--- src/rtl/lsu_mem_stage.sv ---
// RV32I load/store memory stage: issues one req/gnt/rvalid data-memory access per
// start and returns an aligned, extended load result with a one-cycle done pulse.
module lsu_mem_stage #(
    parameter int WORD_SIZE = 32
) (
    input  logic                 clk,
    input  logic                 reset,
    input  logic                 start,
    input  logic                 is_store,
    input  logic [2:0]           funct3,
    input  logic [WORD_SIZE-1:0] addr,
    input  logic [WORD_SIZE-1:0] store_data,
    output logic                 busy,
    output logic                 mem_req,
    output logic                 mem_we,
    output logic [WORD_SIZE-1:0] mem_addr,
    output logic [WORD_SIZE-1:0] mem_wdata,
    output logic [3:0]           mem_be,
    input  logic                 mem_gnt,
    input  logic                 mem_rvalid,
    input  logic [WORD_SIZE-1:0] mem_rdata,
    output logic [WORD_SIZE-1:0] load_data,
    output logic                 done,
    output logic                 misaligned
);

    typedef enum logic [1:0] {IDLE, REQ, WAIT_R} state_t;

    state_t               state_reg, state_next;
    logic                 store_reg, store_next;
    logic [2:0]           funct3_reg, funct3_next;
    logic [1:0]           off_reg, off_next;
    logic                 mem_req_reg, mem_req_next;
    logic                 mem_we_reg, mem_we_next;
    logic [WORD_SIZE-1:0] mem_addr_reg, mem_addr_next;
    logic [WORD_SIZE-1:0] mem_wdata_reg, mem_wdata_next;
    logic [3:0]           mem_be_reg, mem_be_next;
    logic [WORD_SIZE-1:0] load_data_reg, load_data_next;
    logic                 done_reg, done_next;
    logic                 misaligned_reg, misaligned_next;

    logic [7:0]           rd_byte [4];
    logic [WORD_SIZE-1:0] wdata_b, wdata_h;
    logic [7:0]           sel_byte;
    logic [15:0]          sel_half;
    logic [WORD_SIZE-1:0] load_ext;
    logic                 illegal;
    logic [3:0]           store_be;
    logic [WORD_SIZE-1:0] store_wdata;

    genvar gi;
    generate
        for (gi = 0; gi < 4; gi++) begin : g_lanes
            assign rd_byte[gi]          = mem_rdata[8*gi +: 8];
            assign wdata_b[8*gi +: 8]   = store_data[7:0];
        end
        for (gi = 0; gi < 2; gi++) begin : g_halves
            assign wdata_h[16*gi +: 16] = store_data[15:0];
        end
    endgenerate

    assign sel_byte = rd_byte[off_reg];
    assign sel_half = off_reg[1] ? {rd_byte[3], rd_byte[2]} : {rd_byte[1], rd_byte[0]};

    always_comb begin
        load_ext = mem_rdata;
        case (funct3_reg)
            3'b000:  load_ext = {{24{sel_byte[7]}}, sel_byte};
            3'b100:  load_ext = {24'd0, sel_byte};
            3'b001:  load_ext = {{16{sel_half[15]}}, sel_half};
            3'b101:  load_ext = {16'd0, sel_half};
            default: load_ext = mem_rdata;
        endcase
    end

    // Rejected accesses never reach memory: bad funct3, unsigned stores, unaligned H/W.
    always_comb begin
        illegal = 1'b0;
        if (funct3 == 3'b011 || funct3[2:1] == 2'b11)
            illegal = 1'b1;
        else if (is_store && funct3[2])
            illegal = 1'b1;
        else if (funct3[1:0] == 2'b01 && addr[0])
            illegal = 1'b1;
        else if (funct3[1:0] == 2'b10 && addr[1:0] != 2'b00)
            illegal = 1'b1;
    end

    always_comb begin
        store_be    = 4'b1111;
        store_wdata = store_data;
        case (funct3[1:0])
            2'b00: begin
                store_be    = 4'b0001 << addr[1:0];
                store_wdata = wdata_b;
            end
            2'b01: begin
                store_be    = addr[1] ? 4'b1100 : 4'b0011;
                store_wdata = wdata_h;
            end
            default: begin
                store_be    = 4'b1111;
                store_wdata = store_data;
            end
        endcase
    end

    always_comb begin
        state_next      = state_reg;
        store_next      = store_reg;
        funct3_next     = funct3_reg;
        off_next        = off_reg;
        mem_req_next    = mem_req_reg;
        mem_we_next     = mem_we_reg;
        mem_addr_next   = mem_addr_reg;
        mem_wdata_next  = mem_wdata_reg;
        mem_be_next     = mem_be_reg;
        load_data_next  = load_data_reg;
        done_next       = 1'b0;
        misaligned_next = 1'b0;
        case (state_reg)
            IDLE: begin
                if (start) begin
                    if (illegal) begin
                        misaligned_next = 1'b1;
                    end else begin
                        store_next     = is_store;
                        funct3_next    = funct3;
                        off_next       = addr[1:0];
                        mem_req_next   = 1'b1;
                        mem_we_next    = is_store;
                        mem_addr_next  = {addr[WORD_SIZE-1:2], 2'b00};
                        mem_be_next    = is_store ? store_be : 4'b1111;
                        mem_wdata_next = is_store ? store_wdata : '0;
                        state_next     = REQ;
                    end
                end
            end
            REQ: begin
                if (mem_gnt) begin
                    mem_req_next = 1'b0;
                    mem_we_next  = 1'b0;
                    if (store_reg) begin
                        done_next  = 1'b1;
                        state_next = IDLE;
                    end else begin
                        state_next = WAIT_R;
                    end
                end
            end
            WAIT_R: begin
                if (mem_rvalid) begin
                    load_data_next = load_ext;
                    done_next      = 1'b1;
                    state_next     = IDLE;
                end
            end
            default: state_next = IDLE;
        endcase
    end

    always_ff @(posedge clk or negedge reset) begin
        if (!reset) begin
            state_reg      <= IDLE;
            store_reg      <= 1'b0;
            funct3_reg     <= 3'b000;
            off_reg        <= 2'b00;
            mem_req_reg    <= 1'b0;
            mem_we_reg     <= 1'b0;
            mem_addr_reg   <= '0;
            mem_wdata_reg  <= '0;
            mem_be_reg     <= 4'b0000;
            load_data_reg  <= '0;
            done_reg       <= 1'b0;
            misaligned_reg <= 1'b0;
        end else begin
            state_reg      <= state_next;
            store_reg      <= store_next;
            funct3_reg     <= funct3_next;
            off_reg        <= off_next;
            mem_req_reg    <= mem_req_next;
            mem_we_reg     <= mem_we_next;
            mem_addr_reg   <= mem_addr_next;
            mem_wdata_reg  <= mem_wdata_next;
            mem_be_reg     <= mem_be_next;
            load_data_reg  <= load_data_next;
            done_reg       <= done_next;
            misaligned_reg <= misaligned_next;
        end
    end

    assign busy       = (state_reg != IDLE);
    assign mem_req    = mem_req_reg;
    assign mem_we     = mem_we_reg;
    assign mem_addr   = mem_addr_reg;
    assign mem_wdata  = mem_wdata_reg;
    assign mem_be     = mem_be_reg;
    assign load_data  = load_data_reg;
    assign done       = done_reg;
    assign misaligned = misaligned_reg;

endmodule

--- config.mk ---
export PLATFORM = asap7
export DESIGN_NAME = lsu_mem_stage
export DESIGN_NICKNAME = d
export VERILOG_FILES = /design/src/rtl/lsu_mem_stage.sv
export SDC_FILE = /design/constraint.sdc
export NUM_CORES = 1
export LEC_CHECK = 0
export ABC_AREA = 1
export BUFFER_PORTS_ARGS = -buffer_cell BUFx4_ASAP7_75t_R
export CAP_MARGIN = 5
export CORE_ASPECT_RATIO = 0.9
export CORE_MARGIN = 3
export CORE_UTILIZATION = 39
export CORNER = BC
export CTS_CLUSTER_DIAMETER = 10
export DETAILED_ROUTE_END_ITERATION = 16
export HOLD_SLACK_MARGIN = 10.0
export PLACE_DENSITY_LB_ADDON = 0.05
export SYNTH_ARGS = -nofsm -noshare
export SYNTH_HDL_FRONTEND = slang
export SYNTH_SLANG_ARGS = --single-unit
export TNS_END_PERCENT = 100
--- constraint.sdc ---
# times in ps, capacitances in fF
create_clock -name clk -period 375 [get_ports clk]
set_input_delay 0 -clock clk [delete_from_list [all_inputs] [get_ports clk]]
set_output_delay 0 -clock clk [all_outputs]
set_load 0.5 [all_outputs]
======== After elaboration in Yosys (flattened, before gate mapping) ========
Cells that the tools add are included.
word-level totals
  input bits .............................. 105
  bits in registers ....................... 110
  output and inout bits ................... 105
  logic and storage cells ................. 77
operators by class
  reductions and logical operators ........ 14
  bitwise gates (word level) .............. 2
  shifts and indexed selects .............. 1
  equality and inequality tests ........... 13
  multiplexer cells ....................... 34
  $lt $le $gt $ge ......................... 1
operator list
  operator                                                                number
  32-bit one-hot mux with 4 select lines                                  1
  32-bit one-hot mux with 2 select lines                                  1
  32-bit two-way mux                                                      1
  8-bit binary-select mux with 2-bit select                               1
  16-bit two-way mux                                                      1
  8-bit two-way mux                                                       2
  1-bit two-way mux                                                       15
  2-bit two-way mux                                                       5
  4-bit two-way mux                                                       2
  2-bit != test (second input constant)                                   4
  4-bit one-hot mux with 2 select lines                                   1
  4-bit AND reduction                                                     2
  2-bit equality test (second input constant)                             3
  3-bit equality test (second input constant)                             2
  1-bit one-hot mux with 2 select lines                                   3
  2-bit one-hot mux with 3 select lines                                   1
  2-bit nonzero test                                                      3
  2-bit by 1-bit equality test with 1-bit output (second input constant)  2
  2-bit zero test                                                         2
  1-bit by 2-bit << shifter with 4-bit output (first input constant)      1
  3-bit by 1-bit equality test with 1-bit output (second input constant)  1
  3-bit by 2-bit equality test with 1-bit output (second input constant)  1
  3-bit >= comparator (second input constant)                             1
  1-bit logical AND                                                       3
  other kinds (6)                                                         6

======== Longest topological paths before layout ========
Gate-level depths: netlist of the first run.
  depth after elaboration ................. 9
  mapped depth ............................ 9
  gate-level depth less buffers ........... 7

======== Least setup slack after synthesis of the first run ========
Ideal clock, no wire load.
  path kind ............................... register to register
  from .................................... register off_reg[1]
  to ...................................... register load_data_reg[16], in the netlist load_data[16]
  clock period less this slack ............ 193.1 ps
  data required time ...................... 359.9 ps
  path buffers ............................ 2
  setup time .............................. 15.1 ps
  arrival time ............................ 178.0 ps
  stages on the path, launching flop included .. 9
  path slack .............................. 181.9 ps
  cells stage by stage .................... DFFASRHQNx1 BUFx2 INVx2 OA21x2 NAND2x1 AOI21x1 NOR2x1 BUFx3 AOI21x1
on the way
  word-level cells in the longest chain between the ends .. 5
  elaborated cells between the ends (all ways) .. 6
  those cells by class .................... mux (5); bitwise (1)
RTL lines
  what                                                    RTL line  RTL
  start, declared                                         32        logic [1:0] off_reg, off_next;
  start signal, assigned                                  180       off_reg <= off_next;
  2-bit inverter with 3-bit output (not written as such)  62        assign sel_byte = rd_byte[off_reg];
  8-bit binary-select mux with 2-bit select               62
  8-bit two-way mux (not written as such) (2 in series)   62
  32-bit one-hot mux with 4 select lines *                67        case (funct3_reg)
  end signal, assigned                                    186       load_data_reg <= load_data_next;
  end, declared                                           38        logic [WORD_SIZE-1:0] load_data_reg, load_data_next;
Mark *: on every way between the ends. The rest lies on a longest branch, timed or not. The select of a mux whose other input is x is not followed.
A chain may end at the register's enable or synchronous reset.

======== Worst setup path in the final report of the first run ========
  from .................................... register state_reg[0]
  to ...................................... register mem_addr_reg[10], in the netlist mem_addr[10]
on the way
  word-level cells in the longest chain between the ends .. 2
RTL lines
  what                           RTL line  RTL
  start, declared                29        state_t state_reg, state_next;
  start signal, assigned         177       state_reg <= state_next;
  2-bit zero test                121       case (state_reg)
  3-bit AND reduction (no line)  n/a
  end signal, assigned           183       mem_addr_reg <= mem_addr_next;
  end, declared                  35        logic [WORD_SIZE-1:0] mem_addr_reg, mem_addr_next;
No other way between the ends.

==> results.json, run 1 <==
{
  "status": "complete, but fails checks",
  "violations": "max-slew violations",
  "cp_slowest_cell": "DFFASRHQNx1",
  "drive_gt1_frac": 0.529,
  "skew_ps": 4.70,
  "wl_m2_um": 974,
  "crit_start": "state_reg[0]",
  "synth_cell_types": 27,
  "num_rows": 52,
  "areaGrowthSynthToFinish_pct": 65.9,
  "rr_startpoint": "state_reg[0]",
  "ioPinCount": 210,
  "period_share": 0.866,
  "cp.depth": 6,
  "min_path_type": "in2async",
  "critical_path.cell_chain": "AND3x1 -> NAND3x2 -> BUFx6f -> NAND2x1 -> OA21x2 -> BUFx2",
  "synthArstFlopShare": 1.00,
  "drtIter0Drc": 168,
  "synthXorXnorAreaFrac": 0,
  "fp.dieArea_um2": 448,
  "num_vias": 8543,
  "grt_use_total": 0.0715,
  "startpoint_type": "flip-flop",
  "cp_top_family": "simple AND/OR/NAND/NOR gates",
  "post_cts_resized": 0,
  "synthSimpleGateAreaFrac": 0.168,
  "setup_viol_count_final": 0,
  "rsz0062_at_grt": "no",
  "wl_m4_um": 371,
  "relSlewSlack": -0.101,
  "diodes": 0,
  "p_leak_uw": 0.0780,
  "arrival_ps": 365,
  "crit_buf_inv": 2,
  "dpl_cell_area_um2": 116,
  "clockBufferDepth": 2,
  "cts_buffers": 9,
  "grt_pass1_vias": 7510,
  "clock_sinks": 110,
  "crit_type": "reg2reg",
  "fmax_mhz": 3080,
  "vias_per_cell": 5.73,
  "syn_inst": 671,
  "synthAdderAreaFrac": 0,
  "synth_compound_area_frac": 0.258,
  "endpoint_kind": "flip-flop",
  "final_antenna_net_count": 0,
  "wl_per_cell_um": 1.94,
  "ys.flop_type": "DFFASRHQNx1",
  "dp.cells": 1060,
  "globalplace.congestion": 0.535,
  "grt_max_degree": 111,
  "period_needed_ps": 325,
  "drc": 0,
  "dp_hpwl_mm": 2.00,
  "route.m3.wl_mm": 1.35,
  "initial_core_util": 0.401,
  "grt_pass1_wl_mm": 4.06,
  "dieWidth_um": 22.0,
  "worst_r2r_path_depth": 6,
  "vdd_drop_max_uv": 5510,
  "core_um2": 224,
  "htree_levels": 3,
  "fin_cells": 1492,
  "cts_tree": "built",
  "final_cell_mix": "BUFx2, BUFx4, INVx1",
  "worst_slew_pin_slew_ps": 352,
  "powerDensity_nw_per_um2": 13100,
  "fin_tns_setup_ps": 0,
  "clk_latency_ps": 52,
  "highest_layer": "M5",
  "postSynthAreaPerCell_um2": 0.134,
  "dieHeight_um": 20.4,
  "gr-total-overflow": 0,
  "io_buffers": 207,
  "fin_area_um2": 149,
  "seq_area_frac_synth": 0.465,
  "cap_viol_max_count": 0,
  "fill_cells": 1201,
  "synth_comb_area_leader": "compound AO/OA/AOI/OAI gates",
  "critPathMaxStageDelay_ps": 56,
  "clockRootBuffer": "BUFx4",
  "hold_violations": 0,
  "r2r_end": "mem_addr[10]",
  "finalNetCount": 1488,
  "cp.required_ps": 415,
  "regToRegSetupSlack_ps": 50,
  "final_max_slew_viol_count": 40,
  "postCtsSetupBuffers": 0,
  "ys_warn_count": 1,
  "layout_commonest_cell": "BUFx2",
  "detail_route.first_pass.iterations": 4,
  "crit_fanout": 107,
  "syn-cell-area_um2": 89.7,
  "wl_mm": 2.90,
  "clk_pin_slew_ps": 25,
  "yosys_register_bits": 110,
  "crit_path_end": "mem_addr[10]"
}
## cell families after synthesis
kind of cell / after synthesis
AO/OA/AOI/OAI: 202
buffers and inverters: 190
flip-flops: 110
other: 2
AND/OR/NAND/NOR: 167
## cell type report
cell class	instances	area, µm²	share of cell area
Multi-Input combinational cell	369	38.2	0.257
Tie cell	112	4.90	0.0329
Timing Repair Buffer	628	51.9	0.349
Clock inverter	6	1.05	0.00706
Sequential cell	110	41.7	0.280
Inverter	153	6.77	0.0455
Clock buffer	10	1.15	0.00774
Tap cell	104	3.03	0.0204
## where the power goes
group	leakage (µW)	switching (µW)	total, µW	internal [µW]
clock	0.00142	167	257	90.3
combinational	0.0638	423	1010	587
sequential	0.0128	80.7	687	606
## tightest hold or removal path, stage by stage
cell,delay (ps)
BUFx2,10
BUFx2,11
BUFx2,11
BUFx2,11
BUFx4,27
## cells in the mapped netlist (6+ instances only)
cell	count	area, µm²
AO21x1	23	2.01
AOI22x1	14	2.04
OAI21x1	47	5.48
AND2x2	12	1.05
AOI21x1	38	4.43
OA21x2	60	6.12
INVx1	150	6.56
DFFASRHQNx1	110	41.7
NOR2x1	40	3.50
BUFx2	28	2.04
NAND2x1	106	9.27
AOI221x1	7	1.43
BUFx3	6	0.525
OA211x2	10	1.17
## metal layers
metal | up-vias | GRT usage
M1 | 3384 | -
M2 | 4550 | 0.137
M3 | 479 | 0.135
M4 | 130 | 0.0489
M5 | 0 | 0.0323
M6 | 0 | 0
M7 | - | 0
## worst min path at each step
stage	end	cells past startpoint
2_1_floorplan	done	0
3_3_place_gp	done	2
3_5_place_dp	misaligned	2
4_1_cts	load_data[15]	3
5_1_grt	done	6
6_report	load_data[20]	5
## metrics by stage
step	setup WS (ps)	util	hold slack, ps	total power (µW)
final	50.3	0.665	10.3	1950
after global routing	64.7	0.665	9.85	2030
after CTS	94.3	0.601	-29.7	1910
after detailed placement	114	0.520	21.3	1530
after global placement	121	0.520	21.2	1520
after floorplan	182	-	-16.9	1170
## timing repair
action	4_1_cts	5_1_grt
endpoints found under the setup margin	0	0
hold buffers	219	197
endpoints found under the hold margin	220	160
Note: power is estimated with default switching activity, not from simulation.
==> inputs of run 2 (changes only) <==
- REMOVE_ABC_BUFFERS: unset -> 1
==> results.json, run 2 (synthesis gave the netlist of run 1 again) <==
{
  "clk_pin_slew_ps": 24,
  "seq_area_um2": 41.7,
  "fmax_mhz": 3220,
  "status": "finished clean",
  "clockRootBuffer": "BUFx4",
  "num_vias": 8538,
  "dpl_cell_area_um2": 116,
  "drtIter0Drc": 140,
  "grt_max_degree": 111,
  "startpoint_type": "flip-flop",
  "num_rows": 52,
  "layout_commonest_cell": "BUFx2",
  "gr-total-overflow": 0,
  "cp.required_ps": 423,
  "worst_slew_pin_slew_ps": 206,
  "post_cts_resized": 0,
  "initial_core_util": 0.401,
  "endpoint_kind": "flip-flop",
  "diodes": 0,
  "hold_violations": 0,
  "vias_per_cell": 5.72,
  "fill_cells": 1228,
  "htree_levels": 3,
  "rsz0062_at_grt": "no",
  "clock_sinks": 110,
  "grt_use_total": 0.0728,
  "final_antenna_net_count": 0,
  "cts_buffers": 9,
  "cap_viol_max_count": 0,
  "final_cell_mix": "BUFx2, BUFx4, INVx1",
  "final_max_slew_viol_count": 0,
  "relSlewSlack": 0.358,
  "finalNetCount": 1489,
  "areaGrowthSynthToFinish_pct": 65.5,
  "period_share": 0.828,
  "grt_pass1_wl_mm": 4.11,
  "rr_startpoint": "funct3_reg[1]",
  "drive_gt1_frac": 0.529,
  "crit_fanout": 21,
  "cts_tree": "built",
  "multiInputGateArea_um2": 38.2,
  "finalPower_uw": 1960,
  "detail_route.first_pass.iterations": 4,
  "skew_ps": 3.56,
  "dp_hpwl_mm": 2.01,
  "crit_type": "reg2reg",
  "clk_latency_ps": 50,
  "arrival_ps": 358,
  "fin_cells": 1493,
  "wl_mm": 2.89,
  "p_leak_uw": 0.0782,
  "powerDensity_nw_per_um2": 13200,
  "fp.dieArea_um2": 448,
  "clockBufferDepth": 2,
  "grt_pass1_vias": 7644,
  "min_path_type": "in2async",
  "vdd_drop_max_uv": 6300,
  "ioPinCount": 210,
  "drc": 0,
  "crit_start": "funct3_reg[1]",
  "dieWidth_um": 22.0,
  "dieHeight_um": 20.4,
  "core_um2": 224,
  "fin_tns_setup_ps": 0,
  "period_needed_ps": 311,
  "setup_viol_count_final": 0,
  "io_buffers": 207,
  "fin_area_um2": 148,
  "dp.cells": 1062,
  "wl_per_cell_um": 1.94,
  "globalplace.congestion": 0.527,
  "hold_ws_ps": 9.88
}
[run 2: cell types whose count changed in the layout (fill, tap and decap cells not counted), sizes merged]
cell and delta:
BUF +2, CKINVDC -2, INV +1
[run 2: repair_timing]
action | 4_1_cts | 5_1_grt
hold buffers | 217 | 198
hold endpoints to repair | 220 | 183
setup buffers | 0 | 0
setup endpoints to repair | 0 | 0
[run 2: area by class of cell]
class | instances | share of cell area
clock buffer | 11 | 0.00894
tie | 112 | 0.0330
inverter | 153 | 0.0456
multi-input combinational | 369 | 0.257
sequential | 110 | 0.281
tap | 104 | 0.0204
clock inverter | 5 | 0.00324
timing repair buffer | 629 | 0.351
[run 2: through the flow]
step,utilization,setup slack (ps)
3_5_place_dp,0.520,88.8
3_3_place_gp,0.520,93.5
5_1_grt,0.664,56.3
6_report,0.664,64.5
4_1_cts,0.599,72.3
2_1_floorplan,-,1.55
[run 2: worst max-delay path: stages, from the launching register on]
cell	delay (ps)
DFFASRHQNx1	41
BUFx3	26
INVx1	10
BUFx3	34
NOR2x1	47
OA211x2	45
NOR2x1	60
AOI21x1	13
BUFx2	18
[run 2: worst paths after layout]
kind	endpoint	cells after the start	slack, ps
max	load_data[22]	8	64
min	load_data[20]	5	10
max reg2reg	load_data[22]	8	64
min reg2reg	mem_we	1	39
max in group asynchronous	mem_wdata[26]	6	265
min in group clk	load_data[16]	7	13
[run 2: report_power, final]
| part | internal [µW] | leakage, µW | switching, µW |
|---|---|---|---|
| clock | 98.2 | 0.00144 | 159 |
| combinational | 588 | 0.0640 | 426 |
| sequential | 606 | 0.0128 | 82.7 |
| total | 1290 | 0.0782 | 668 |
[run 2: per-layer routing]
metal	vias to the layer above	wire length [µm]	GRT usage
M1	3386	-	-
M2	4568	951	0.135
M3	454	1330	0.137
M4	128	387	0.0533
M5	2	222	0.0345
M6	0	0	0
M7	-	0	0
==> inputs of run 3 (changes only) <==
- clock period: 375 -> 280 ps (I/O delays scaled with it)
==> results.json, run 3 (synthesis gave the netlist of run 1 again) <==
{
  "htree_levels": 3,
  "clockBufferDepth": 2,
  "powerDensity_nw_per_um2": 17700,
  "vdd_drop_max_uv": 6700,
  "dpl_cell_area_um2": 117,
  "fill_cells": 1218,
  "gr-total-overflow": 0,
  "grt_pass1_wl_mm": 4.08,
  "cp_top_family": "simple AND/OR/NAND/NOR gates",
  "final_cell_mix": "BUFx2, BUFx4, INVx1",
  "period_share": 0.872,
  "globalplace.congestion": 0.530,
  "rsz0062_at_grt": "no",
  "hold_violations": 0,
  "status": "finished clean",
  "final_max_slew_viol_count": 0,
  "cts_hold_buf": 217,
  "cts_tree": "built",
  "grt_pass1_vias": 7495,
  "drc": 0,
  "p_leak_uw": 0.0795,
  "fp.dieArea_um2": 448,
  "min_path_type": "in2async",
  "grt_max_degree": 108,
  "crit_fanout": 16,
  "clockRootBuffer": "BUFx4",
  "core_um2": 224,
  "layout_commonest_cell": "BUFx2",
  "critical_path.cell_chain": "INVx2 -> OA21x2 -> NAND2x1 -> AOI21x1 -> NOR2x1 -> AOI21x1 -> BUFx2",
  "cts_buffers": 9,
  "wl_m2_um": 950,
  "wl_mm": 2.94,
  "drive_gt1_frac": 0.533,
  "period_needed_ps": 244,
  "diodes": 0,
  "wl_per_cell_um": 1.96,
  "worst_slew_pin_slew_ps": 186,
  "postCtsSetupBuffers": 0,
  "fmax_mhz": 4100,
  "cp.required_ps": 318,
  "ioPinCount": 210,
  "finalNetCount": 1499,
  "path_common_cell": "AOI21x1",
  "critPathMaxStageDelay_ps": 61,
  "skew_ps": 4.60,
  "drtIter0Drc": 131,
  "wl_m4_um": 374,
  "detail_route.first_pass.iterations": 4,
  "areaGrowthSynthToFinish_pct": 67.6,
  "post_cts_resized": 0,
  "clk_pin_slew_ps": 25,
  "dieHeight_um": 20.4,
  "crit_buf_inv": 2,
  "cap_viol_max_count": 0,
  "arrival_ps": 282,
  "dp_hpwl_mm": 2.03,
  "dieWidth_um": 22.0,
  "setup_viol_count_final": 0,
  "io_buffers": 207,
  "relSlewSlack": 0.420,
  "num_vias": 8595,
  "clk_latency_ps": 52,
  "endpoint_kind": "flip-flop",
  "fin_area_um2": 150,
  "startpoint_type": "flip-flop",
  "crit_type": "reg2reg",
  "hold_ws_ps": 11.9,
  "final_antenna_net_count": 0,
  "vias_per_cell": 5.72,
  "initial_core_util": 0.401,
  "cp_slowest_cell": "DFFASRHQNx1",
  "grt_use_total": 0.0721,
  "route.m3.wl_mm": 1.40,
  "num_rows": 52,
  "clock_sinks": 110
}
[run 3: changes by cell type in the layout (fill, tap and decap cells not counted)]
| cell | change |
|---|---|
| BUFx12 | +1 |
| BUFx16f | +1 |
| BUFx2 | +4 |
| BUFx3 | +5 |
| BUFx8 | -1 |
| CKINVDCx5p33 | +2 |
| CKINVDCx6p67 | +1 |
| INVx4 | -1 |
| INVx5 | -2 |
[run 3: final timing paths]
| kind | startpoint | to | slack [ps] | cells after the start |
|---|---|---|---|---|
| max | off_reg[1] | load_data[22] | 36 | 7 |
| min | reset | mem_addr[10] | 12 | 6 |
| max reg2reg | off_reg[1] | load_data[22] | 36 | 7 |
| min reg2reg | mem_be[0] | mem_be[0] | 39 | 1 |
| max in group asynchronous | reset | load_data[0] | 205 | 7 |
| min in group clk | addr[26] | mem_addr[26] | 13 | 6 |
[run 3: layout make-up]
cell class,instances,area (µm²),share of cell area
clock buffer,11,1.39,0.00922
clock inverter,5,1.18,0.00786
inverter,153,6.77,0.0450
multi-input combinational,369,38.2,0.254
sequential,110,41.7,0.277
tap,104,3.03,0.0202
tie,112,4.90,0.0326
timing repair buffer,639,53.1,0.353
[run 3: routing by layer]
metal,GRT usage,vias to the layer above,share of wire
M3,0.139,451,0.48
M7,0,-,0
M2,0.134,4600,0.32
M4,0.0498,132,0.13
M6,0,0,0.0010
M1,-,3406,-
M5,0.0333,6,0.073
[run 3: power by group]
part | internal (µW) | switching (µW)
sequential | 811 | 109
combinational | 795 | 577
clock | 143 | 225
total | 1750 | 911
[run 3: stage by stage]
step / utilization / setup slack, ps / instances / TNS (ps) / power (µW)
floorplan: - / -93.5 / 744 / -4370 / 1550
global placement: 0.522 / 61.6 / 1067 / 0 / 2050
detailed placement: 0.522 / 57.9 / 1067 / 0 / 2060
CTS: 0.605 / 40.8 / 1300 / 0 / 2590
global route: 0.672 / 30.0 / 1503 / 0 / 2770
finish: 0.672 / 35.9 / 1503 / 0 / 2660
[run 3: tightest hold or removal path: cells and delay by family]
| kind | cells | cell delay, ps |
|---|---|---|
| buf+inv | 6 | 83 |
